File: src/rtl/bcp_sweep_sequencer_if.sv
// Bundle between the BCP sweep sequencer and host / memory / check engines.
// master: sequencer side (drives requests); slave: environment side.
interface bcp_sweep_sequencer_if #(
    parameter int ADDR_W    = 3,
    parameter int NUM_CHECK = 8,
    parameter int CNT_W     = 8
);
    logic                 system_initial_signal;
    logic                 initial_finish;
    logic                 bcp_request;
    logic                 mem_finish;
    logic [NUM_CHECK-1:0] bcp_finish;
    logic [NUM_CHECK-1:0] bcp_conflict;
    logic [NUM_CHECK-1:0] bcp_implied;
    logic                 ca_finish;
    logic                 ca_unsat;
    logic                 select_var_finish;
    logic                 all_assigned;

    logic                 initial_request;
    logic                 mem_request;
    logic                 mem_read;
    logic                 mem_write;
    logic [ADDR_W-1:0]    mem_address;
    logic                 check_start;
    logic                 conflict_analysis_request;
    logic                 select_var_request;
    logic                 done;
    logic                 result_sat;
    logic [CNT_W-1:0]     pass_count;

    modport master (
        input  system_initial_signal, initial_finish, bcp_request,
        input  mem_finish, bcp_finish, bcp_conflict, bcp_implied,
        input  ca_finish, ca_unsat, select_var_finish, all_assigned,
        output initial_request, mem_request, mem_read, mem_write,
        output mem_address, check_start, conflict_analysis_request,
        output select_var_request, done, result_sat, pass_count
    );

    modport slave (
        output system_initial_signal, initial_finish, bcp_request,
        output mem_finish, bcp_finish, bcp_conflict, bcp_implied,
        output ca_finish, ca_unsat, select_var_finish, all_assigned,
        input  initial_request, mem_request, mem_read, mem_write,
        input  mem_address, check_start, conflict_analysis_request,
        input  select_var_request, done, result_sat, pass_count
    );
endinterface

File: src/rtl/bcp_sweep_sequencer.sv
// Autonomous BCP sweep sequencer: sweeps clause blocks, iterates to fixpoint,
// then conflict analysis or decision, until SAT/UNSAT. Ports: clock, reset, bus.
module bcp_sweep_sequencer #(
    parameter int ADDR_W     = 3,
    parameter int NUM_BLOCKS = 8,
    parameter int NUM_CHECK  = 8,
    parameter int CNT_W      = 8
) (
    input  logic                   clock,
    input  logic                   reset,
    bcp_sweep_sequencer_if.master  bus
);

    typedef enum logic [2:0] {
        S_IDLE, S_INIT, S_MEM, S_CHECK, S_EVAL, S_CA, S_SELECT, S_DONE
    } state_t;

    localparam logic [ADDR_W-1:0] LAST_BLK = ADDR_W'(NUM_BLOCKS - 1);

    state_t               state_q, state_d;
    logic [ADDR_W-1:0]    blk_q, blk_d;
    logic [NUM_CHECK-1:0] mask_q, mask_d;
    logic                 conf_q, conf_d;
    logic                 impl_q, impl_d;
    logic                 first_q, first_d;
    logic                 sat_q, sat_d;
    logic [CNT_W-1:0]     pass_q, pass_d;

    logic [NUM_CHECK-1:0] mask_all;
    logic                 conf_all;
    logic                 impl_all;
    logic [CNT_W-1:0]     pass_inc;

    // Include this cycle's arrivals so completion is seen without a bubble.
    assign mask_all = mask_q | bus.bcp_finish;
    assign conf_all = conf_q | (|(bus.bcp_conflict & bus.bcp_finish));
    assign impl_all = impl_q | (|(bus.bcp_implied & bus.bcp_finish));
    assign pass_inc = (&pass_q) ? pass_q : pass_q + 1'b1;

    always_ff @(posedge clock or negedge reset) begin
        if (!reset) begin
            state_q <= S_IDLE;
            blk_q   <= '0;
            mask_q  <= '0;
            conf_q  <= 1'b0;
            impl_q  <= 1'b0;
            first_q <= 1'b0;
            sat_q   <= 1'b0;
            pass_q  <= '0;
        end else begin
            state_q <= state_d;
            blk_q   <= blk_d;
            mask_q  <= mask_d;
            conf_q  <= conf_d;
            impl_q  <= impl_d;
            first_q <= first_d;
            sat_q   <= sat_d;
            pass_q  <= pass_d;
        end
    end

    always_comb begin
        state_d = state_q;
        blk_d   = blk_q;
        mask_d  = mask_q;
        conf_d  = conf_q;
        impl_d  = impl_q;
        first_d = 1'b0;
        sat_d   = sat_q;
        pass_d  = pass_q;
        unique case (state_q)
            S_IDLE: begin
                if (bus.bcp_request) begin
                    blk_d   = '0;
                    pass_d  = '0;
                    sat_d   = 1'b0;
                    conf_d  = 1'b0;
                    impl_d  = 1'b0;
                    state_d = S_MEM;
                end else if (bus.system_initial_signal) begin
                    state_d = S_INIT;
                end
            end
            S_INIT: begin
                if (bus.initial_finish) state_d = S_IDLE;
            end
            S_MEM: begin
                mask_d = '0;
                if (bus.mem_finish) begin
                    first_d = 1'b1;
                    state_d = S_CHECK;
                end
            end
            S_CHECK: begin
                mask_d = mask_all;
                conf_d = conf_all;
                impl_d = impl_all;
                if (&mask_all) begin
                    if (conf_all || blk_q == LAST_BLK) begin
                        state_d = S_EVAL;
                    end else begin
                        blk_d   = blk_q + 1'b1;
                        state_d = S_MEM;
                    end
                end
            end
            S_EVAL: begin
                if (conf_q) begin
                    state_d = S_CA;
                end else if (impl_q) begin
                    pass_d  = pass_inc;
                    blk_d   = '0;
                    conf_d  = 1'b0;
                    impl_d  = 1'b0;
                    state_d = S_MEM;
                end else begin
                    state_d = S_SELECT;
                end
            end
            S_CA: begin
                if (bus.ca_finish) begin
                    if (bus.ca_unsat) begin
                        sat_d   = 1'b0;
                        state_d = S_DONE;
                    end else begin
                        pass_d  = pass_inc;
                        blk_d   = '0;
                        conf_d  = 1'b0;
                        impl_d  = 1'b0;
                        state_d = S_MEM;
                    end
                end
            end
            S_SELECT: begin
                if (bus.select_var_finish) begin
                    if (bus.all_assigned) begin
                        sat_d   = 1'b1;
                        state_d = S_DONE;
                    end else begin
                        pass_d  = pass_inc;
                        blk_d   = '0;
                        conf_d  = 1'b0;
                        impl_d  = 1'b0;
                        state_d = S_MEM;
                    end
                end
            end
            S_DONE: state_d = S_IDLE;
            default: state_d = S_IDLE;
        endcase
    end

    assign bus.initial_request           = (state_q == S_INIT);
    assign bus.mem_request               = (state_q == S_MEM);
    assign bus.mem_read                  = (state_q == S_MEM);
    assign bus.mem_write                 = 1'b0;
    assign bus.mem_address               = blk_q;
    assign bus.check_start               = (state_q == S_CHECK) && first_q;
    assign bus.conflict_analysis_request = (state_q == S_CA);
    assign bus.select_var_request        = (state_q == S_SELECT);
    assign bus.done                      = (state_q == S_DONE);
    assign bus.result_sat                = sat_q;
    assign bus.pass_count                = pass_q;

endmodule
File: src/flat_wrapper.sv
// flat-port wrapper written by rule: the top's interface ports become plain ports
module bcp_sweep_sequencer_flat 
#(
    parameter int ADDR_W     = 3,
    parameter int NUM_BLOCKS = 8,
    parameter int NUM_CHECK  = 8,
    parameter int CNT_W      = 8
)
  (clock, reset, bus_system_initial_signal, bus_initial_finish, bus_bcp_request, bus_mem_finish, bus_bcp_finish, bus_bcp_conflict, bus_bcp_implied, bus_ca_finish, bus_ca_unsat, bus_select_var_finish, bus_all_assigned, bus_initial_request, bus_mem_request, bus_mem_read, bus_mem_write, bus_mem_address, bus_check_start, bus_conflict_analysis_request, bus_select_var_request, bus_done, bus_result_sat, bus_pass_count);
  bcp_sweep_sequencer_if #(.ADDR_W(ADDR_W), .NUM_CHECK(NUM_CHECK), .CNT_W(CNT_W)) bus_i ();
  input  logic clock;
  input  logic reset;
  input wire logic [$bits(bus_i.system_initial_signal)-1:0] bus_system_initial_signal;
  input wire logic [$bits(bus_i.initial_finish)-1:0] bus_initial_finish;
  input wire logic [$bits(bus_i.bcp_request)-1:0] bus_bcp_request;
  input wire logic [$bits(bus_i.mem_finish)-1:0] bus_mem_finish;
  input wire logic [$bits(bus_i.bcp_finish)-1:0] bus_bcp_finish;
  input wire logic [$bits(bus_i.bcp_conflict)-1:0] bus_bcp_conflict;
  input wire logic [$bits(bus_i.bcp_implied)-1:0] bus_bcp_implied;
  input wire logic [$bits(bus_i.ca_finish)-1:0] bus_ca_finish;
  input wire logic [$bits(bus_i.ca_unsat)-1:0] bus_ca_unsat;
  input wire logic [$bits(bus_i.select_var_finish)-1:0] bus_select_var_finish;
  input wire logic [$bits(bus_i.all_assigned)-1:0] bus_all_assigned;
  output wire logic [$bits(bus_i.initial_request)-1:0] bus_initial_request;
  output wire logic [$bits(bus_i.mem_request)-1:0] bus_mem_request;
  output wire logic [$bits(bus_i.mem_read)-1:0] bus_mem_read;
  output wire logic [$bits(bus_i.mem_write)-1:0] bus_mem_write;
  output wire logic [$bits(bus_i.mem_address)-1:0] bus_mem_address;
  output wire logic [$bits(bus_i.check_start)-1:0] bus_check_start;
  output wire logic [$bits(bus_i.conflict_analysis_request)-1:0] bus_conflict_analysis_request;
  output wire logic [$bits(bus_i.select_var_request)-1:0] bus_select_var_request;
  output wire logic [$bits(bus_i.done)-1:0] bus_done;
  output wire logic [$bits(bus_i.result_sat)-1:0] bus_result_sat;
  output wire logic [$bits(bus_i.pass_count)-1:0] bus_pass_count;
  assign bus_i.system_initial_signal = bus_system_initial_signal;
  assign bus_i.initial_finish = bus_initial_finish;
  assign bus_i.bcp_request = bus_bcp_request;
  assign bus_i.mem_finish = bus_mem_finish;
  assign bus_i.bcp_finish = bus_bcp_finish;
  assign bus_i.bcp_conflict = bus_bcp_conflict;
  assign bus_i.bcp_implied = bus_bcp_implied;
  assign bus_i.ca_finish = bus_ca_finish;
  assign bus_i.ca_unsat = bus_ca_unsat;
  assign bus_i.select_var_finish = bus_select_var_finish;
  assign bus_i.all_assigned = bus_all_assigned;
  assign bus_initial_request = bus_i.initial_request;
  assign bus_mem_request = bus_i.mem_request;
  assign bus_mem_read = bus_i.mem_read;
  assign bus_mem_write = bus_i.mem_write;
  assign bus_mem_address = bus_i.mem_address;
  assign bus_check_start = bus_i.check_start;
  assign bus_conflict_analysis_request = bus_i.conflict_analysis_request;
  assign bus_select_var_request = bus_i.select_var_request;
  assign bus_done = bus_i.done;
  assign bus_result_sat = bus_i.result_sat;
  assign bus_pass_count = bus_i.pass_count;
  bcp_sweep_sequencer #(.ADDR_W(ADDR_W), .NUM_BLOCKS(NUM_BLOCKS), .NUM_CHECK(NUM_CHECK), .CNT_W(CNT_W)) u_core (.clock(clock), .reset(reset), .bus(bus_i));
endmodule
File: config.mk
export PLATFORM = ihp-sg13g2
export DESIGN_NAME = bcp_sweep_sequencer_flat
export DESIGN_NICKNAME = d
export VERILOG_FILES = /design/src/rtl/bcp_sweep_sequencer_if.sv /design/src/rtl/bcp_sweep_sequencer.sv /design/src/flat_wrapper.sv
export SDC_FILE = /design/constraint.sdc
export NUM_CORES = 1
export LEC_CHECK = 0
export ABC_CLOCK_PERIOD_IN_PS = 1300
export CORE_AREA = 25 25 103 106
export DETAILED_ROUTE_END_ITERATION = 8
export DIE_AREA = 0 0 128 131
export DONT_BUFFER_PORTS = 1
export PLACE_DENSITY = 0.75
export SLEW_MARGIN = 30
export SYNTH_ARGS = -nofsm -noshare
export SYNTH_HDL_FRONTEND = slang
export SYNTH_SLANG_ARGS = --single-unit
File: constraint.sdc
create_clock -name clock -period 1.3 [get_ports clock]
set_clock_uncertainty 0.2 [all_clocks]
set_input_delay 0.065 -clock clock [delete_from_list [all_inputs] [get_ports clock]]
set_output_delay 0.065 -clock clock [all_outputs]
set_load 0.01 [all_outputs]
==> results of run 1 <==
[path summary, 6_finish.rpt]
path	from	to	slack [ns]	cells past startpoint
worst max-delay path	u_core.state_q[0]$_DFFE_PN0P_	u_core.bus.pass_count[5]$_DFFE_PN0P_	-0.04	8
worst min-delay path	bus_bcp_finish[5]	u_core.bus.mem_address[1]$_DFFE_PN0P_	-0.003	5
worst max register to register	u_core.state_q[0]$_DFFE_PN0P_	u_core.bus.pass_count[5]$_DFFE_PN0P_	-0.04	8
worst min register to register	u_core.mask_q[5]$_DFFE_PN0P_	u_core.mask_q[5]$_DFFE_PN0P_	0.10	2
max in group asynchronous	reset	u_core.bus.result_sat$_DFFE_PN0P_	0.28	3
min in group asynchronous	reset	u_core.state_q[1]$_DFFE_PN0P_	0.31	2
[per-layer routing]
layer / up-vias / track usage (%) / part of all wire (%)
Metal1: 1028 / - / -
Metal2: 965 / 18.5 / 52
Metal3: 95 / 10.4 / 43
Metal4: 0 / 0.190 / 5.5
Metal5: - / 0 / 0
[final cells by class]
cell class	instances	share of cell area [%]
inverter	7	0.861
clock inverter	2	0.246
tie	1	0.164
multi-input combinational	173	40.7
clock buffer	6	1.80
timing repair buffer	109	27.2
sequential	26	29.0
[timing repair]
item / 4_1_cts / 5_1_grt
gates resized for setup: 16 / 20
hold buffers: 25 / 1
pin swaps: 9 / 14
endpoints found under the hold margin: 40 / 1
setup endpoints to repair: 19 / 21
setup buffers: 12 / 10
[state kept, by name (all words and copies together) (netlist names)]
signal,count
u_core.bus.mem_address,3
u_core.state_q,3
u_core.bus.pass_count,8
u_core.first_q,1
u_core.bus.result_sat,1
u_core.conf_q,1
u_core.impl_q,1
u_core.mask_q,8
[logic make-up after synthesis]
family          count (synthesis)
buf+inv                        22
simple gates                  108
compound gates                 63
other cells                     1
mux                             2
flops                          26
[Yosys cell counts, types with 8 or more instances]
library cell     count
sg13g2_o21ai_1      18
sg13g2_nand2_1       9
sg13g2_a22oi_1       9
sg13g2_a21o_1       13
sg13g2_nor2_1       23
sg13g2_dfrbpq_1     26
sg13g2_and2_1       12
sg13g2_nor4_1        8
sg13g2_a21oi_1      19
sg13g2_nor3_1       11
sg13g2_nand2b_1      9
[metrics by stage]
step / utilization, % / setup WS [ns] / instances / area, um^2 / hold WS, ns
5_1_grt: 72.2 / -0.129 / 324 / 4430 / 0.0205
2_1_floorplan: - / -0.00593 / 222 / 3300 / -0.0485
3_3_place_gp: 58.0 / -0.0379 / 265 / 3560 / -0.0353
3_5_place_dp: 58.0 / -0.0944 / 265 / 3560 / -0.0336
6_report: 72.2 / -0.0443 / 324 / 4430 / -0.00266
4_1_cts: 68.6 / -0.0379 / 310 / 4210 / 0.000121
[power breakdown]
part           internal [mW]  switching, mW  total, mW
Combinational           1.07          0.999       2.06
Sequential              1.45          0.130       1.58
Clock                  0.156          0.188      0.344
[worst register-to-register path: cells and delay by family (launching register included)]
family                 cells  stage delay [ns]
DFF                        1             0.22
buffers and inverters      3             0.27
and+or+nand+nor            3             0.32
AOI/OAI and AO/OA          2             0.22
==> metrics, run 1 <==
die width=128 um; number of filler cells placed in the layout=283; Clk Latency, worst-skew pair=~0.2 ns; cell breakdown of the critical path=buf_8, buf_1, nand2_2, and2_1, a21oi_2, buf_8, or3_1, a21o_1; initial core utilization=53.7%; WL/cell=27.2 um; num rows=21; dominant cells by area after synthesis=sg13g2_dfrbpq_1 (39%), sg13g2_a21oi_1 (5.2%), sg13g2_nor2_1 (5.1%); commonest non-fill, non-tap cell in the layout=sg13g2_buf_1; Max FO, Critical Path=7; via count=2088; grt total ovfl=0; Fin Setup TNS=-0.267 ns; slew at the pin with the worst max-slew slack=0.242 ns; min setup slack post-route=-0.0443 ns; Antenna Violating Nets Remaining=0; most used cells in the layout excluding fill and tap cells=sg13g2_buf_1 (62), sg13g2_dlygate4sd3_1 (26), sg13g2_nor2_1 (23); die height=roughly 130 um; Starting DRT DRC Count=199; Total Routed Length=8.80 mm; full die area=approximately 17000 um^2; data required time of the worst path=1.19 ns; hold violation total from the final report=1; type of element capturing the critical path=flop; unrepaired setup endpoints after global routing=yes; count of nets after finishing=357; # Max-Cap Violations=0; detailed-routing iteration count for the pre-antenna-repair pass=4; fraction of synthesized cell area taken by the top area cell type=38.7%; number of slew-limit violations in the final report=0; worst slew margin relative to its limit=90.3%; worst min-delay path class=in -> reg; Worst Path Arrival=roughly 1.2 ns; minimum clock period after layout=1.34 ns; Cell variety after synth=31; residual DRC count=0; number of synthesis warnings=1; Compound-Gate Fraction of Synth Area=19.9%; combinational family with the most area after synthesis=simple AND/OR/NAND/NOR gates; critical path buffer and inverter count=3; I/O pin cnt=54; share of post-route cells with drive strength above 1=16.4%; average footprint of a synthesized cell=14.8 um^2; Net Count, Synth=approximately 260; power density over the cells=901 nW/um^2; xor/xnor share of the synthesized area=0%; status=finished, violations left; violated checks=negative hold slack, negative setup slack; wire length on Metal4=481 um; crit-path leading delay family=simple AND/OR/NAND/NOR gates; cell leakage power=about 140 nW; simple-gate share of the synthesized area=between 30% and 40%; pin count of the biggest net entering global routing=27; Metal3 Wirelength=3.76 mm; post-synthesis sequential element count=26; clock tree from TritonCTS=built; buffer levels on the longest clock path=2; gate count of the mapped netlist=approximately 220; pins over their fanout limit=0; upper clock frequency limit=744 MHz; crit path launch type=flop; largest area contributor in the netlist=sg13g2_dfrbpq_1; sequential fraction of the synthesis area=about 39%; highest ir drop seen on vdd=11.8 mV; hold_ws=-0.00266 ns; GRT Total Usage=7.08%; mux share of post-synthesis cell area=1.10%; routed length on Metal2=roughly 4.6 mm; clock slew at the register clock pins of the worst setup and hold paths=around 0.05 ns; antenna violations before repair=0; Area growth syn-to-layout=34.4%; area occupied by multi-input gates=around 1800 um^2; via count of the first global-routing pass=between 2k and 2.5k; number of clock sinks=26; IO Port Bufs=0; total area of sequential cells=1280 um^2; final RePlAce weighted congestion=0.570; most frequent cell on the critical path=sg13g2_buf_8; ant diodes=0; crit share post-route=103%; Critical Path Slowest Stage Cell=sg13g2_dfrbpq_2; max incr delay on CP=0.22 ns; core area=a little over 6000 um^2; number of buffers created by CTS=5; final total power=~4.0 mW; number of tapcells=0; most used flip-flop cell after synthesis=sg13g2_dfrbpq_1; clock root buffer master=sg13g2_buf_4; wire length of the first global-routing pass=around 13 mm; critical setup path kind=reg -> reg; final count of negative-setup-slack endpoints=11; level count of the clock H-tree=2; post-detailed-route via-to-cell ratio=6.44; Synth Cell Area=3290 um^2; detailed placer's ending HPWL=6.11 mm
(Power assumes the default switching activity.)
==> run 2: changes to the inputs <==
--- a/config.mk
+++ b/config.mk
@@ -6,11 +6,13 @@
 export NUM_CORES = 1
 export LEC_CHECK = 0
 export ABC_CLOCK_PERIOD_IN_PS = 1300
-export CORE_AREA = 25 25 103 106
+export CELL_PAD_IN_SITES_DETAIL_PLACEMENT = 1
+export CELL_PAD_IN_SITES_GLOBAL_PLACEMENT = 1
+export CORE_AREA = 25 25 113 116
 export DETAILED_ROUTE_END_ITERATION = 8
-export DIE_AREA = 0 0 128 131
+export DIE_AREA = 0 0 138 141
 export DONT_BUFFER_PORTS = 1
-export PLACE_DENSITY = 0.75
+export PLACE_DENSITY_LB_ADDON = 0.1
 export SLEW_MARGIN = 30
 export SYNTH_ARGS = -nofsm -noshare
 export SYNTH_HDL_FRONTEND = slang
==> metrics, run 2 (synthesized netlist as in run 1, its figures left out) <==
status=finished, violations left; violated checks=negative hold slack, negative setup slack; max incr delay on CP=0.22 ns (about the same); crit share post-route=107% (+3.8 points); crit path launch type=flop; full die area=19500 um^2 (+16%); net load switching power=1.34 mW (+1.7%); num rows=23 (+9.5%); WL/cell=31.0 um (+14%); cell breakdown of the critical path=and4_1, nand4_1, a21oi_2, buf_8, or3_1, a21o_1; via count of the first global-routing pass=2146 (+5.8%); ant diodes=0 (unchanged); via count=2038 (-2.4%); minimum clock period after layout=1.39 ns (+0.0493 ns); clock slew at the register clock pins of the worst setup and hold paths=0.06 ns (about the same); power density over the cells=883 nW/um^2 (-2.0%); Metal3 Wirelength=3.90 mm (+3.9%); level count of the clock H-tree=2 (unchanged); Clk Latency, worst-skew pair=0.21 ns (about the same); pre-CTS setup slack=-0.137 ns (-0.0426 ns); commonest non-fill, non-tap cell in the layout=sg13g2_buf_1; highest ir drop seen on vdd=8.02 mV (-32%); number of filler cells placed in the layout=538 (+90%); residual DRC count=0 (unchanged); share of post-route cells with drive strength above 1=17.2% (+0.88 points); initial core utilization=43.4% (-10 points); most used cells in the layout excluding fill and tap cells=sg13g2_buf_1 (60), sg13g2_nor2_1 (23), sg13g2_dlygate4sd3_1 (23); worst min-delay path class=in -> reg; I/O pin cnt=54 (unchanged); die width=138 um (+7.8%); part of the power in registers=41.4% (+1.7 points); detailed placer's ending HPWL=7.16 mm (+17%); Critical Path Slowest Stage Cell=sg13g2_nand4_1; GRT Total Usage=6.66% (-0.42 points); clock root buffer master=sg13g2_buf_4; post-detailed-route via-to-cell ratio=6.39 (-0.86%); grt total ovfl=0 (unchanged); combinational fraction of design power=49.5% (-2.2 points); core area=7600 um^2 (+24%); number of tapcells=0 (unchanged); hold_ws=-0.0231 ns (-0.0205 ns); critical setup path kind=reg -> reg; Total Routed Length=9.88 mm (+12%); upper clock frequency limit=718 MHz (-3.5%); die height=141 um (+7.6%); data required time of the worst path=1.18 ns (about the same); worst slew margin relative to its limit=89.5% (-0.84 points); pins over their fanout limit=0 (unchanged); wire length on Metal4=198 um (-59%); critical path buffer and inverter count=1 (-2); number of buffers created by CTS=5 (unchanged); final total power=3.82 mW (-4.4%); proportion of total power due to net switching=35.1% (+2.1 points); Starting DRT DRC Count=150 (-25%); routed length on Metal2=5.78 mm (+27%); Fin Setup TNS=-0.604 ns (-0.336 ns); pin count of the biggest net entering global routing=27 (unchanged); min setup slack post-route=-0.0936 ns (-0.0493 ns); Area growth syn-to-layout=31.2%; wire length of the first global-routing pass=14.9 mm (+11%); clock share of power=9.1% (+0.5 points); Antenna Violating Nets Remaining=0 (unchanged); final count of negative-setup-slack endpoints=11 (unchanged); number of slew-limit violations in the final report=0 (unchanged); hold violation total from the final report=2 (+1); antenna violations before repair=0 (unchanged); type of element capturing the critical path=flop; internal power summed over all cells=2.48 mW (-7.3%); clock tree from TritonCTS=built; detailed-routing iteration count for the pre-antenna-repair pass=4 (unchanged); unrepaired setup endpoints after global routing=yes; crit-path leading delay family=simple AND/OR/NAND/NOR gates; count of nets after finishing=353 (-1.1%); buffer levels on the longest clock path=2 (unchanged); final RePlAce weighted congestion=0.517 (-9.3%); IO Port Bufs=0 (unchanged); cell leakage power=194 nW (+38%); slew at the pin with the worst max-slew slack=0.263 ns (+0.0209 ns); Max FO, Critical Path=7 (unchanged); Worst Path Arrival=1.28 ns (+0.05 ns); # Max-Cap Violations=0 (unchanged); number of clock sinks=26 (unchanged)
-- run 2: changes by cell type in the layout (fill, tap and decap cells not counted), sizes merged --
cell	previous run	this run
buf	89	86
dlygate4sd3	26	23
dlygate4sd2	0	1
-- run 2: cell type report --
type	instances	area, um^2	share of cell area [%]
tie cells	1	7.26	0.168
flip-flops and latches	26	1280	29.7
multi-input cells	173	1840	42.6
clock buffers	5	72.6	1.68
clock inverters	2	10.9	0.252
inverters	7	39.9	0.924
repair buffers	105	1070	24.7
-- run 2: through the flow --
step / instance area, um^2 / utilization (%) / hold WS (ns) / instances
floorplan: 3300 / - / -0.0485 / 222
global placement: 3560 / 46.9 / -0.0373 / 270
detailed placement: 3560 / 46.9 / -0.0413 / 270
CTS: 4190 / 55.1 / 0.00414 / 310
global route: 4320 / 56.9 / 0.00451 / 319
finish: 4320 / 56.9 / -0.0231 / 319
-- run 2: metal layers --
layer / share of wire (%) / vias to the layer above / GRT usage [%]
Metal5: 0 / - / 0
Metal4: 2.0 / 0 / 0
Metal3: 39 / 46 / 9.31
Metal2: 58 / 978 / 18.5
Metal1: - / 1014 / -
-- run 2: path summary, 6_finish.rpt --
path | to | from | slack (ns) | cells past startpoint
max in group asynchronous | u_core.mask_q[5]$_DFFE_PN0P_ | reset | 0.07 | 4
hold reg to reg | u_core.mask_q[0]$_DFFE_PN0P_ | u_core.mask_q[0]$_DFFE_PN0P_ | 0.09 | 2
hold / removal | u_core.conf_q$_DFFE_PN0P_ | bus_bcp_finish[5] | -0.02 | 5
setup / recovery | u_core.bus.pass_count[5]$_DFFE_PN0P_ | u_core.bus.pass_count[3]$_DFFE_PN0P_ | -0.09 | 6
min in group asynchronous | u_core.state_q[1]$_DFFE_PN0P_ | reset | 0.32 | 2
setup reg to reg | u_core.bus.pass_count[5]$_DFFE_PN0P_ | u_core.bus.pass_count[3]$_DFFE_PN0P_ | -0.09 | 6
-- run 2: power by group through the flow --
stage / sequential, mW / clock (mW) / combinational (mW)
final: 1.58 / 0.346 / 1.89
after global routing: 1.60 / 0.390 / 2.08
after CTS: 1.57 / 0.357 / 1.77
after detailed placement: 1.58 / 0 / 1.58
after global placement: 1.57 / 0 / 1.50
after floorplan: 1.56 / 0 / 1.16
-- run 2: what timing repair did --
action | CTS | global route
setup buffers | 8 | 9
endpoints found under the hold margin | 41 | 0
endpoints found under the setup margin | 18 | 35
resized for setup | 16 | 19
pin swaps | 11 | 16
hold buffers | 25 | 0
gates cloned | 0 | 0
-- run 2: worst reg2reg max path: stages, from the launching register on --
cell	delay, ns
sg13g2_dfrbpq_1	0.19
sg13g2_and4_1	0.19
sg13g2_nand4_1	0.22
sg13g2_a21oi_2	0.17
sg13g2_buf_8	0.12
sg13g2_or3_1	0.08
sg13g2_a21o_1	0.10
